===== src/rtl/in_data_packer.sv =====
// Byte-to-word packer: collects BYTES_PER_WORD bytes little-endian into one word,
// with one closed word of skid buffering. Optional per-lane parity via PACKER_PARITY_EN.
module in_data_packer #(
    parameter int BYTES_PER_WORD = 12
) (
    input  logic [159:0]                  clkin_data,
    input  logic                          byte_valid,
    input  logic [7:0]                    byte_data,
    input  logic                          byte_last,
    output logic                          byte_ready,
    output logic                          out_valid,
    input  logic                          out_ready,
    output logic [8*BYTES_PER_WORD-1:0]   out_data,
    output logic [4:0]                    out_count,
    output logic                          out_partial,
    output logic [15:0]                   word_cnt
`ifdef PACKER_PARITY_EN
    ,
    output logic [BYTES_PER_WORD-1:0]     out_parity
`endif
);

    localparam int         W     = 8 * BYTES_PER_WORD;
    localparam logic [4:0] BPW_C = 5'(BYTES_PER_WORD);

    logic clk;
    logic rst;
    logic unused_clkin;

    assign clk          = clkin_data[0];
    assign rst          = clkin_data[32];
    assign unused_clkin = ^{clkin_data[159:33], clkin_data[31:1]};

    // Assembly register A and the pending flag
    logic [W-1:0] abuf;
    logic [4:0]   acnt;
    logic         pend;

    logic         in_fire;
    logic         out_fire;
    logic         o_free;
    logic [W-1:0] merged;
    logic [4:0]   next_cnt;
    logic         closing;
    logic         o_load;
    logic [W-1:0] o_src_data;
    logic [4:0]   o_src_cnt;

    assign byte_ready = !rst && !pend;
    assign in_fire    = byte_valid && byte_ready;
    assign out_fire   = out_valid && out_ready;
    assign o_free     = !out_valid || out_ready;
    assign next_cnt   = acnt + 5'd1;
    assign closing    = in_fire && (byte_last || (next_cnt == BPW_C));

    // NOTE: every always_comb output gets a default before any conditional write,
    // otherwise the tool infers a latch to hold the old value.
    always_comb begin
        merged = abuf;
        for (int i = 0; i < BYTES_PER_WORD; i++) begin
            if (acnt == 5'(i)) begin
                merged[8*i +: 8] = byte_data;
            end
        end
    end

    // O loads either from the draining pending word or straight from the closing byte
    assign o_load     = pend ? out_fire : (closing && o_free);
    assign o_src_data = pend ? abuf : merged;
    assign o_src_cnt  = pend ? acnt : next_cnt;

    // NOTE: state registers use non-blocking assignments so every process sees
    // pre-edge values; blocking here would create order-dependent simulation races.
    always_ff @(posedge clk) begin
        if (rst) begin
            // NOTE: abuf is reset (unlike a plain data buffer) because zero padding
            // of short words relies on lanes above acnt being clean.
            abuf        <= '0;
            acnt        <= '0;
            pend        <= 1'b0;
            out_valid   <= 1'b0;
            out_data    <= '0;
            out_count   <= '0;
            out_partial <= 1'b0;
            word_cnt    <= '0;
        end else begin
            if (out_fire) begin
                word_cnt <= word_cnt + 16'd1;
            end

            if (o_load) begin
                out_valid   <= 1'b1;
                out_data    <= o_src_data;
                out_count   <= o_src_cnt;
                out_partial <= (o_src_cnt < BPW_C);
            end else if (out_fire) begin
                out_valid <= 1'b0;
            end

            if (o_load) begin
                abuf <= '0;
                acnt <= '0;
                pend <= 1'b0;
            end else if (in_fire) begin
                abuf <= merged;
                acnt <= next_cnt;
                if (closing) begin
                    pend <= 1'b1;
                end
            end
        end
    end

`ifdef PACKER_PARITY_EN
    function automatic logic [BYTES_PER_WORD-1:0] lane_parity(input logic [W-1:0] word);
        logic [BYTES_PER_WORD-1:0] p;
        p = '0;
        for (int i = 0; i < BYTES_PER_WORD; i++) begin
            p[i] = ^word[8*i +: 8];
        end
        return p;
    endfunction

    // Padded lanes are zero, so their parity bit is naturally 0
    always_ff @(posedge clk) begin
        if (rst) begin
            out_parity <= '0;
        end else if (o_load) begin
            out_parity <= lane_parity(o_src_data);
        end
    end
`endif

endmodule


===== config.mk =====
export PLATFORM = ihp-sg13g2
export DESIGN_NAME = in_data_packer
export DESIGN_NICKNAME = d
export VERILOG_FILES = /design/src/rtl/in_data_packer.sv
export SDC_FILE = /design/constraint.sdc
export NUM_CORES = 1
export LEC_CHECK = 0
export ABC_AREA = 1
export BUFFER_PORTS_ARGS = -buffer_cell sg13g2_buf_2
export CAP_MARGIN = 15
export CORE_MARGIN = 20
export CORE_UTILIZATION = 55
export CTS_BUF_LIST = sg13g2_buf_16
export DETAILED_ROUTE_END_ITERATION = 7
export GPL_TIMING_DRIVEN = 0
export HOLD_SLACK_MARGIN = 0.08
export PLACE_DENSITY = 0.94
export SETUP_SLACK_MARGIN = 0.15
export SYNTH_ARGS = -nofsm -noshare
export SYNTH_HDL_FRONTEND = slang
export SYNTH_SLANG_ARGS = --single-unit
export TNS_END_PERCENT = 20

===== constraint.sdc =====
create_clock -name clkin_data -period 1.85 [get_ports clkin_data]
set_input_delay 0.0925 -clock clkin_data [delete_from_list [all_inputs] [get_ports clkin_data]]
set_output_delay 0.0925 -clock clkin_data [all_outputs]
set_load 0.03 [all_outputs]

==> results.tsv, run 1 <==
stage	metric	value	unit
floorplan	fp-row-count	50	
floorplan	start_util	0.565	
synth	synth_top_cell_by_area	dfrbpq_1	
run_status	status	stopped before the end	
synth	ys_seq_elements	221	
synth	post-synth-top-area-fraction	0.522	
place	placed_cells	1847	
place	dpl.hpwl	36800	um
synth	synth_cells	1454	
floorplan	dieWidth	234	um
synth	synth_warnings	1	
run_status	firstError	[ERROR DPL-0038] Utilization greater than 100%, impossible to legalize	
synth	synthTopCellsByArea	dfrbpq_1 (52%), nand2_1 (18%), a21oi_1 (13%)	
synth	synth_cell_types	25	
synth	ys_seq_area_frac	0.522	
run_status	lastStage	4_1_cts	
place	placed_cell_area	0.0243	mm^2
place	gp_congestion	0.538	
place	portBuffers	131	
floorplan	die_h	234	um
synth	syn_area_per_cell	14.3	um^2
floorplan	ioPinCount	291	
synth	synth_area	0.0207	mm^2
logic make-up after synthesis:
group,count (synthesis),synth area share
simple gates,677,0.243
other cells,1,0.000350
xor+xnor,5,0.00350
compound gates,404,0.177
flops,221,0.522
buf+inv,146,0.0537
synth_stat cells, drive strengths merged:
| master | n |
|---|---|
| nand2b | 3 |
| dfrbpq | 221 |
| a22oi | 1 |
| a21oi | 299 |
| nor3 | 21 |
| nand2 | 520 |
| nor2 | 125 |
| tiehi | 1 |
| o21ai | 104 |
| inv | 32 |
| nand4 | 3 |
| buf | 114 |
| nand3 | 1 |
| xnor2 | 5 |
| nor2b | 4 |
through the flow:
step / setup WS [ns] / utilization
after detailed placement: -0.0183 / 0.662
after global placement: -0.0175 / 0.654
after floorplan: -0.125 / -
==> inputs of run 2 (changes only) <==
--- a/config.mk
+++ b/config.mk
@@ -9,13 +9,10 @@
 export BUFFER_PORTS_ARGS = -buffer_cell sg13g2_buf_2
 export CAP_MARGIN = 15
 export CORE_MARGIN = 20
-export CORE_UTILIZATION = 55
-export CTS_BUF_LIST = sg13g2_buf_16
+export CORE_UTILIZATION = 40
 export DETAILED_ROUTE_END_ITERATION = 7
 export GPL_TIMING_DRIVEN = 0
-export HOLD_SLACK_MARGIN = 0.08
-export PLACE_DENSITY = 0.94
-export SETUP_SLACK_MARGIN = 0.15
+export PLACE_DENSITY_LB_ADDON = 0.15
 export SYNTH_ARGS = -nofsm -noshare
 export SYNTH_HDL_FRONTEND = slang
 export SYNTH_SLANG_ARGS = --single-unit
==> results.tsv, run 2 <==
stage	metric	value	unit	change
run_status	status	complete, but fails checks		
run_status	violations	setup timing		
place	portBuffers	131		unchanged
synth	ys_seq_elements	221		unchanged
final_layout	final_nets	2288		
synth	synth_cell_types	25		unchanged
power	irDropWorstVdd	27.6	mV	
detailed_routing	routed_wl	59200	um	
clock_tree	clk_latency	0.31	ns	
power	p_clk_frac	0.677		
sta	hold_viol_final	0		
detailed_routing	dr.pass1.iters	5		
detailed_routing	post-route-drc-count	0		
power	p_sw_frac	0.272		
synth	synthFlopType	dfrbpq_1		
global_routing	global_route.usage.metal2	0.287		
global_routing	antenna_found_initial	0		
floorplan	fp-row-count	59		+18%
place	dp_slack	-0.0181	ns	+0.000242 ns
sta	tns	-43.03	ns	
power	seqPwrFrac	0.289		
global_routing	grt_max_degree	9		
sta	drv_slew	0		
job	maxCapViolCount	0		
place	placed_cells	1847		unchanged
synth	ys_seq_area_frac	0.522		unchanged
floorplan	ioPinCount	291		unchanged
worst_setup_path	crit_path_end_kind	flop		
worst_setup_path	startpoint_type	clock port		
synth	synth_most_common_cell	nand2_1		
place	dpl.hpwl	36100	um	-2.0%
global_routing	grt_use_metal3	0.187		
detailed_routing	wire_per_inst	27.7	um	
worst_setup_path	timing.rr.end	out_count[0]$_SDFFE_PP0P_		
worst_setup_path	cp_max_fo	6		
global_routing	metal4_usage	0.00665		
synth	synth_top_cell_by_area	dfrbpq_1		
sta	worst_pin_slew	0.407	ns	
synth	synth_cells	1454		unchanged
synth	synth_area	0.0207	mm^2	unchanged
worst_setup_path	cp.required	2.03	ns	
worst_setup_path	r2r-start	acnt[1]$_SDFFE_PP0P_		
worst_setup_path	worst-setup-path-type	clock port to flop		
final_layout	final_core_util	0.676		
global_routing	grt-ovfl-total	0		
worst_setup_path	reg2reg_setup_slack	-0.03	ns	
detailed_routing	drtIter0Drc	1075		
worst_hold_path	hold_path_class	primary input to flop		
power	total_power	24.0	mW	
sta	setup_viol	206		
sta	setup_slack	-0.269	ns	
place	gp_congestion	0.517		-3.8%
floorplan	taps	0		
final_layout	layout.cells.non_filler	2138		
global_routing	grt_pass1_vias	12300		
floorplan	start_util	0.409		-0.156
floorplan	die-area	0.0716	mm^2	
sta	drv_fanout	0		
worst_hold_path	hold_depth	5		
synth	synthTopCellsByArea	dfrbpq_1 (52%), nand2_1 (18%), a21oi_1 (13%)		
global_routing	top_usage_layer	Metal2		
synth	synth_common_cells	nand2_1 (516), a21oi_1 (299), dfrbpq_1 (221)		
detailed_routing	ant_nets	0		
clock_tree	cts.reportedPaths.clkPinSlew	0.03	ns	
final_layout	drive_gt1_frac	0.348		
sta	skew	0.0114	ns	
sta	grt_setup_unrepaired	true		
synth	post-synth-top-area-fraction	0.522		unchanged
worst_hold_path	min_to	abuf[43]$_SDFFE_PP0P_		
detailed_routing	vias	12300		
power	cellLeakagePower	1360	nW	
power	power.density	700	mW/mm^2	
floorplan	die_h	268	um	+14%
floorplan	dieWidth	268	um	+14%
detailed_routing	via_per_inst	5.75		
global_routing	grt_use_total	0.118		
worst_setup_path	reg2regPathDepth	17		
final_layout	final_common_cell	nand2_1		
global_routing	grt_pass1_wl	88000	um	
final_layout	reg_top3	abuf x96, out_data x96, word_cnt x16		
worst_hold_path	worstHoldStart	byte_data[3]		
power	internal_power	17.4	mW	
synth	synth_warnings	1		unchanged
synth	syn_area_per_cell	14.3	um^2	unchanged
worst_setup_path	arrival	2.30	ns	
final_layout	antennaDiodeCount	0		
clock_tree	cts_tree	built		
final_layout	layout_common_cells	nand2_1 (504), a21oi_2 (260), dfrbpq_1 (221), tiehi (221), buf_8 (163)		
floorplan	core_area	0.0506	mm^2	
power	switching_power	6.53	mW	
power	comb_power_share	0.034		
sta	max_slew_margin	0.838		
final_layout	areaGrowthSynthToFinish	65.1	%	
-- run 2: per-layer routing --
layer	wire [um]	vias to the layer above
Metal5	249	-
Metal2	29300	5639
Metal3	25800	517
Metal1	-	6110
Metal4	3880	33
-- run 2: final cells by class --
cell class	count	area, um^2
clock buffers	272	7830
plain buffers	110	1670
fillers	2352	16400
repair buffers	173	1500
tie cells	221	1600
multi-input cells	1086	10300
clock inverters	27	290
inverters	28	152
flip-flops and latches	221	10800
-- run 2: cell families after synthesis --
| logic type | count (synthesis) | share of synthesized area |
|---|---|---|
| AND/OR/NAND/NOR | 677 | 0.243 |
| AO/OA/AOI/OAI | 404 | 0.177 |
| buffers and inverters | 146 | 0.0537 |
| flip-flops | 221 | 0.522 |
| other | 1 | 0.000350 |
| XOR/XNOR | 5 | 0.00350 |
-- run 2: critical path: stages --
cell and delay (ns):
buf_16 0.06, nor2_2 0.08, nand2_2 0.10, buf_8 0.09, buf_8 0.07, inv_4 0.02, o21ai_1 0.05, o21ai_1 0.05
nand2_1 0.09, buf_8 0.10, buf_16 0.07, buf_16 0.07, buf_8 0.07, buf_16 0.07, buf_16 0.08, buf_16 0.08
buf_16 0.07, a21oi_2 0.08, nor3_2 0.04
-- run 2: worst max-delay path by stage --
stage                   start                         to  depth (start not counted)
6_report       clkin_data[32]  out_count[0]$_SDFFE_PP0P_                         19
3_5_place_dp   clkin_data[32]      abuf[11]$_SDFFE_PP0P_                         14
2_1_floorplan  clkin_data[32]      abuf[11]$_SDFFE_PP0P_                         14
4_1_cts        clkin_data[32]  out_data[16]$_SDFFE_PP0P_                         20
5_1_grt        clkin_data[32]  out_data[92]$_SDFFE_PP0P_                         19
3_3_place_gp   clkin_data[32]      abuf[11]$_SDFFE_PP0P_                         14
-- run 2: what timing repair did --
| action | 4_1_cts | 5_1_grt |
|---|---|---|
| pin swaps | 21 | 46 |
| setup buffers | 11 | 10 |
| gates resized for setup | 279 | 121 |
| hold buffers | 1 | 0 |
| endpoints found under the setup margin | 208 | 246 |
| cloned | 0 | 0 |
| hold endpoints to repair | 1 | 0 |
-- run 2: power groups by stage --
stage               Combinational, mW  Sequential, mW  Clock, mW
CTS                             0.789            6.92       15.4
detailed placement              0.760            6.97       2.54
floorplan                       0.344            7.05       2.53
global placement                0.705            6.97       2.54
finish                          0.809            6.92       16.2
global route                    0.882            6.94       16.9
-- run 2: through the flow --
step | hold slack (ns) | instance area [um^2]
floorplan | 0.206 | 22800
global placement | 0.220 | 24000
detailed placement | 0.220 | 24300
CTS | 0.125 | 33300
global route | 0.145 | 34200
finish | 0.147 | 34200
Power figures use the tool's default switching activity.
==> inputs of run 3 (changes only) <==
--- a/config.mk
+++ b/config.mk
@@ -8,7 +8,7 @@
 export ABC_AREA = 1
 export BUFFER_PORTS_ARGS = -buffer_cell sg13g2_buf_2
 export CAP_MARGIN = 15
-export CORE_MARGIN = 20
+export CORE_MARGIN = 24
 export CORE_UTILIZATION = 40
 export DETAILED_ROUTE_END_ITERATION = 7
 export GPL_TIMING_DRIVEN = 0
==> results.tsv, run 3 (same netlist as run 2, synthesis figures left out) <==
stage	metric	value	unit	change
clock_tree	cts_tree	built		
floorplan	fp-row-count	59		unchanged
place	portBuffers	131		unchanged
global_routing	antenna_found_initial	0		unchanged
final_layout	final_nets	2300		+0.52%
detailed_routing	routed_wl	61400	um	+3.6%
global_routing	grt_max_degree	9		unchanged
sta	skew	0.00681	ns	-0.00456 ns
job	maxCapViolCount	0		unchanged
worst_setup_path	reg2reg_setup_slack	-0.08	ns	-0.05 ns
final_layout	antennaDiodeCount	0		unchanged
detailed_routing	ant_nets	0		unchanged
floorplan	die-area	0.0760	mm^2	+6.1%
place	placed_cells	1847		unchanged
sta	tns	-63.52	ns	-20.48 ns
worst_hold_path	hold_depth	5		unchanged
worst_hold_path	min_to	abuf[32]$_SDFFE_PP0P_		
sta	grt_setup_unrepaired	true		
detailed_routing	drtIter0Drc	1145		+6.5%
final_layout	final_common_cell	nand2_1		
global_routing	grt_pass1_wl	89800	um	+2.1%
detailed_routing	post-route-drc-count	0		unchanged
final_layout	reg_top3	abuf x96, out_data x96, word_cnt x16		
floorplan	start_util	0.408		-0.000863
power	cellLeakagePower	1350	nW	-0.66%
worst_setup_path	cp_common_cell	buf_8		
place	gp_congestion	0.494		-4.4%
final_layout	layout_common_cells	nand2_1 (504), a21oi_2 (266), tiehi (221)		
final_layout	num-fill-cells	2311		-1.7%
sta	setup_slack	-0.401	ns	-0.132 ns
sta	worst_pin_slew	0.413	ns	+0.00551 ns
worst_setup_path	cp_max_fo	3		-3
place	placed_cell_area	0.0243	mm^2	unchanged
worst_setup_path	crit_path_end_kind	flop		
floorplan	die_h	276	um	+3.0%
floorplan	taps	0		unchanged
worst_hold_path	worstHoldStart	byte_data[0]		
worst_setup_path	r2r-start	acnt[0]$_SDFFE_PP0P_		
sta	drv_slew	0		unchanged
worst_hold_path	hold_path_class	primary input to flop		
place	dpl.hpwl	36900	um	+2.2%
floorplan	core_area	0.0507	mm^2	+0.21%
final_layout	layout.cells.non_filler	2150		+0.56%
worst_setup_path	crit_path_max_incr_delay	0.10	ns	about the same
detailed_routing	dr.pass1.iters	5		unchanged
run_status	status	complete, but fails checks		
detailed_routing	wire_per_inst	28.5	um	+3.1%
run_status	violations	setup timing		
clock_tree	clk_latency	0.31	ns	about the same
sta	hold_viol_final	0		unchanged
global_routing	grt_use_total	0.114		-0.00333
floorplan	ioPinCount	291		unchanged
final_layout	areaGrowthSynthToFinish	67.3	%	
floorplan	dieWidth	276	um	+3.0%
power	power.density	704	mW/mm^2	+0.56%
sta	drv_fanout	0		unchanged
worst_setup_path	reg2regPathDepth	19		+2
detailed_routing	vias	12600		+2.4%
worst_setup_path	worstPathCellList	buf_16, nor2_2, buf_2, nand2_2, buf_8, buf_8, inv_4, o21ai_1, o21ai_1, nand2_1, buf_8, buf_16, buf_16, buf_8, inv_8, nand2_2, buf_8, buf_8, nand2_1, a22oi_1, nor2_1		
clock_tree	cts.reportedPaths.clkPinSlew	0.03	ns	about the same
worst_setup_path	startpoint_type	clock port		
worst_setup_path	timing.rr.end	out_partial$_SDFFE_PP0P_		
sta	setup_viol	211		+2.4%
worst_setup_path	crit_slowest_cell	buf_2		
worst_setup_path	arrival	2.43	ns	+0.13 ns
worst_setup_path	path_buf_inv	12		unchanged
final_layout	drive_gt1_frac	0.361		+0.0134
worst_setup_path	cp.required	2.03	ns	about the same
global_routing	grt_pass1_vias	12300		-0.34%
global_routing	grt-ovfl-total	0		unchanged
worst_setup_path	cpLargestDelayFamily	buffers and inverters		
sta	max_slew_margin	0.835		-0.00220
detailed_routing	via_per_inst	5.86		+1.9%
final_layout	fin_area	0.0347	mm^2	+1.3%
power	irDropWorstVdd	11.8	mV	-57%
worst_setup_path	worst-setup-path-type	clock port to flop		
[run 3: cell types whose count changed in the layout (fill, tap and decap cells not counted), moves of 2 or more]
cell,delta
buf_16,+6
nor2_1,-16
buf_1,+3
a21oi_2,+6
a21oi_1,-6
buf_2,+2
nor2_2,+16
buf_8,+2
[run 3: worst max-delay path by stage]
stage,startpoint,to,slack [ns],depth (start not counted)
finish,clkin_data[32],out_partial$_SDFFE_PP0P_,-0.40,21
global route,clkin_data[32],out_partial$_SDFFE_PP0P_,-0.47,21
CTS,clkin_data[32],out_data[19]$_SDFFE_PP0P_,-0.40,20
detailed placement,clkin_data[32],abuf[11]$_SDFFE_PP0P_,-0.02,14
global placement,clkin_data[32],abuf[11]$_SDFFE_PP0P_,-0.02,14
floorplan,clkin_data[32],abuf[11]$_SDFFE_PP0P_,-0.12,14
[run 3: metrics by stage]
stage	worst slack [ns]	total power, mW	utilization	hold slack [ns]
final	-0.401	24.4	0.683	0.137
after global placement	-0.0200	10.2	0.472	0.220
after global routing	-0.473	25.3	0.683	0.126
after CTS	-0.398	23.2	0.654	0.112
after detailed placement	-0.0194	10.3	0.478	0.220
after floorplan	-0.125	9.92	-	0.206
[run 3: tightest hold or removal path: stages]
cell and delay [ns]:
buf_2 0.06, inv_1 0.07, o21ai_1 0.09, nand2_1 0.05, a21oi_2 0.05
[run 3: routing by layer]
layer | track usage | wire length, um
Metal2 | 0.275 | 30200
Metal4 | 0.00973 | 4330
Metal5 | 0.00158 | 495
Metal3 | 0.181 | 26300
[run 3: power breakdown]
group          total (mW)  switching, mW  internal [mW]
Combinational       0.834          0.636          0.198
Sequential           6.92          0.114           6.81
Clock                16.7           5.93           10.7
[run 3: what timing repair did]
action / CTS / global route
resized for setup: 266 / 180
setup buffers: 35 / 15
endpoints found under the hold margin: 1 / 0
setup endpoints to repair: 209 / 249
pin swaps: 13 / 69
hold buffers: 1 / 0
[run 3: area by class of cell]
class,instances,area [um^2],area share
Sequential cell,221,10800,0.312
Inverter,28,152,0.00440
Multi-Input combinational cell,1086,10400,0.301
Buffer,111,1840,0.0532
Clock buffer,284,8010,0.231
Clock inverter,26,276,0.00796
Timing Repair Buffer,173,1500,0.0433
Tie cell,221,1600,0.0463
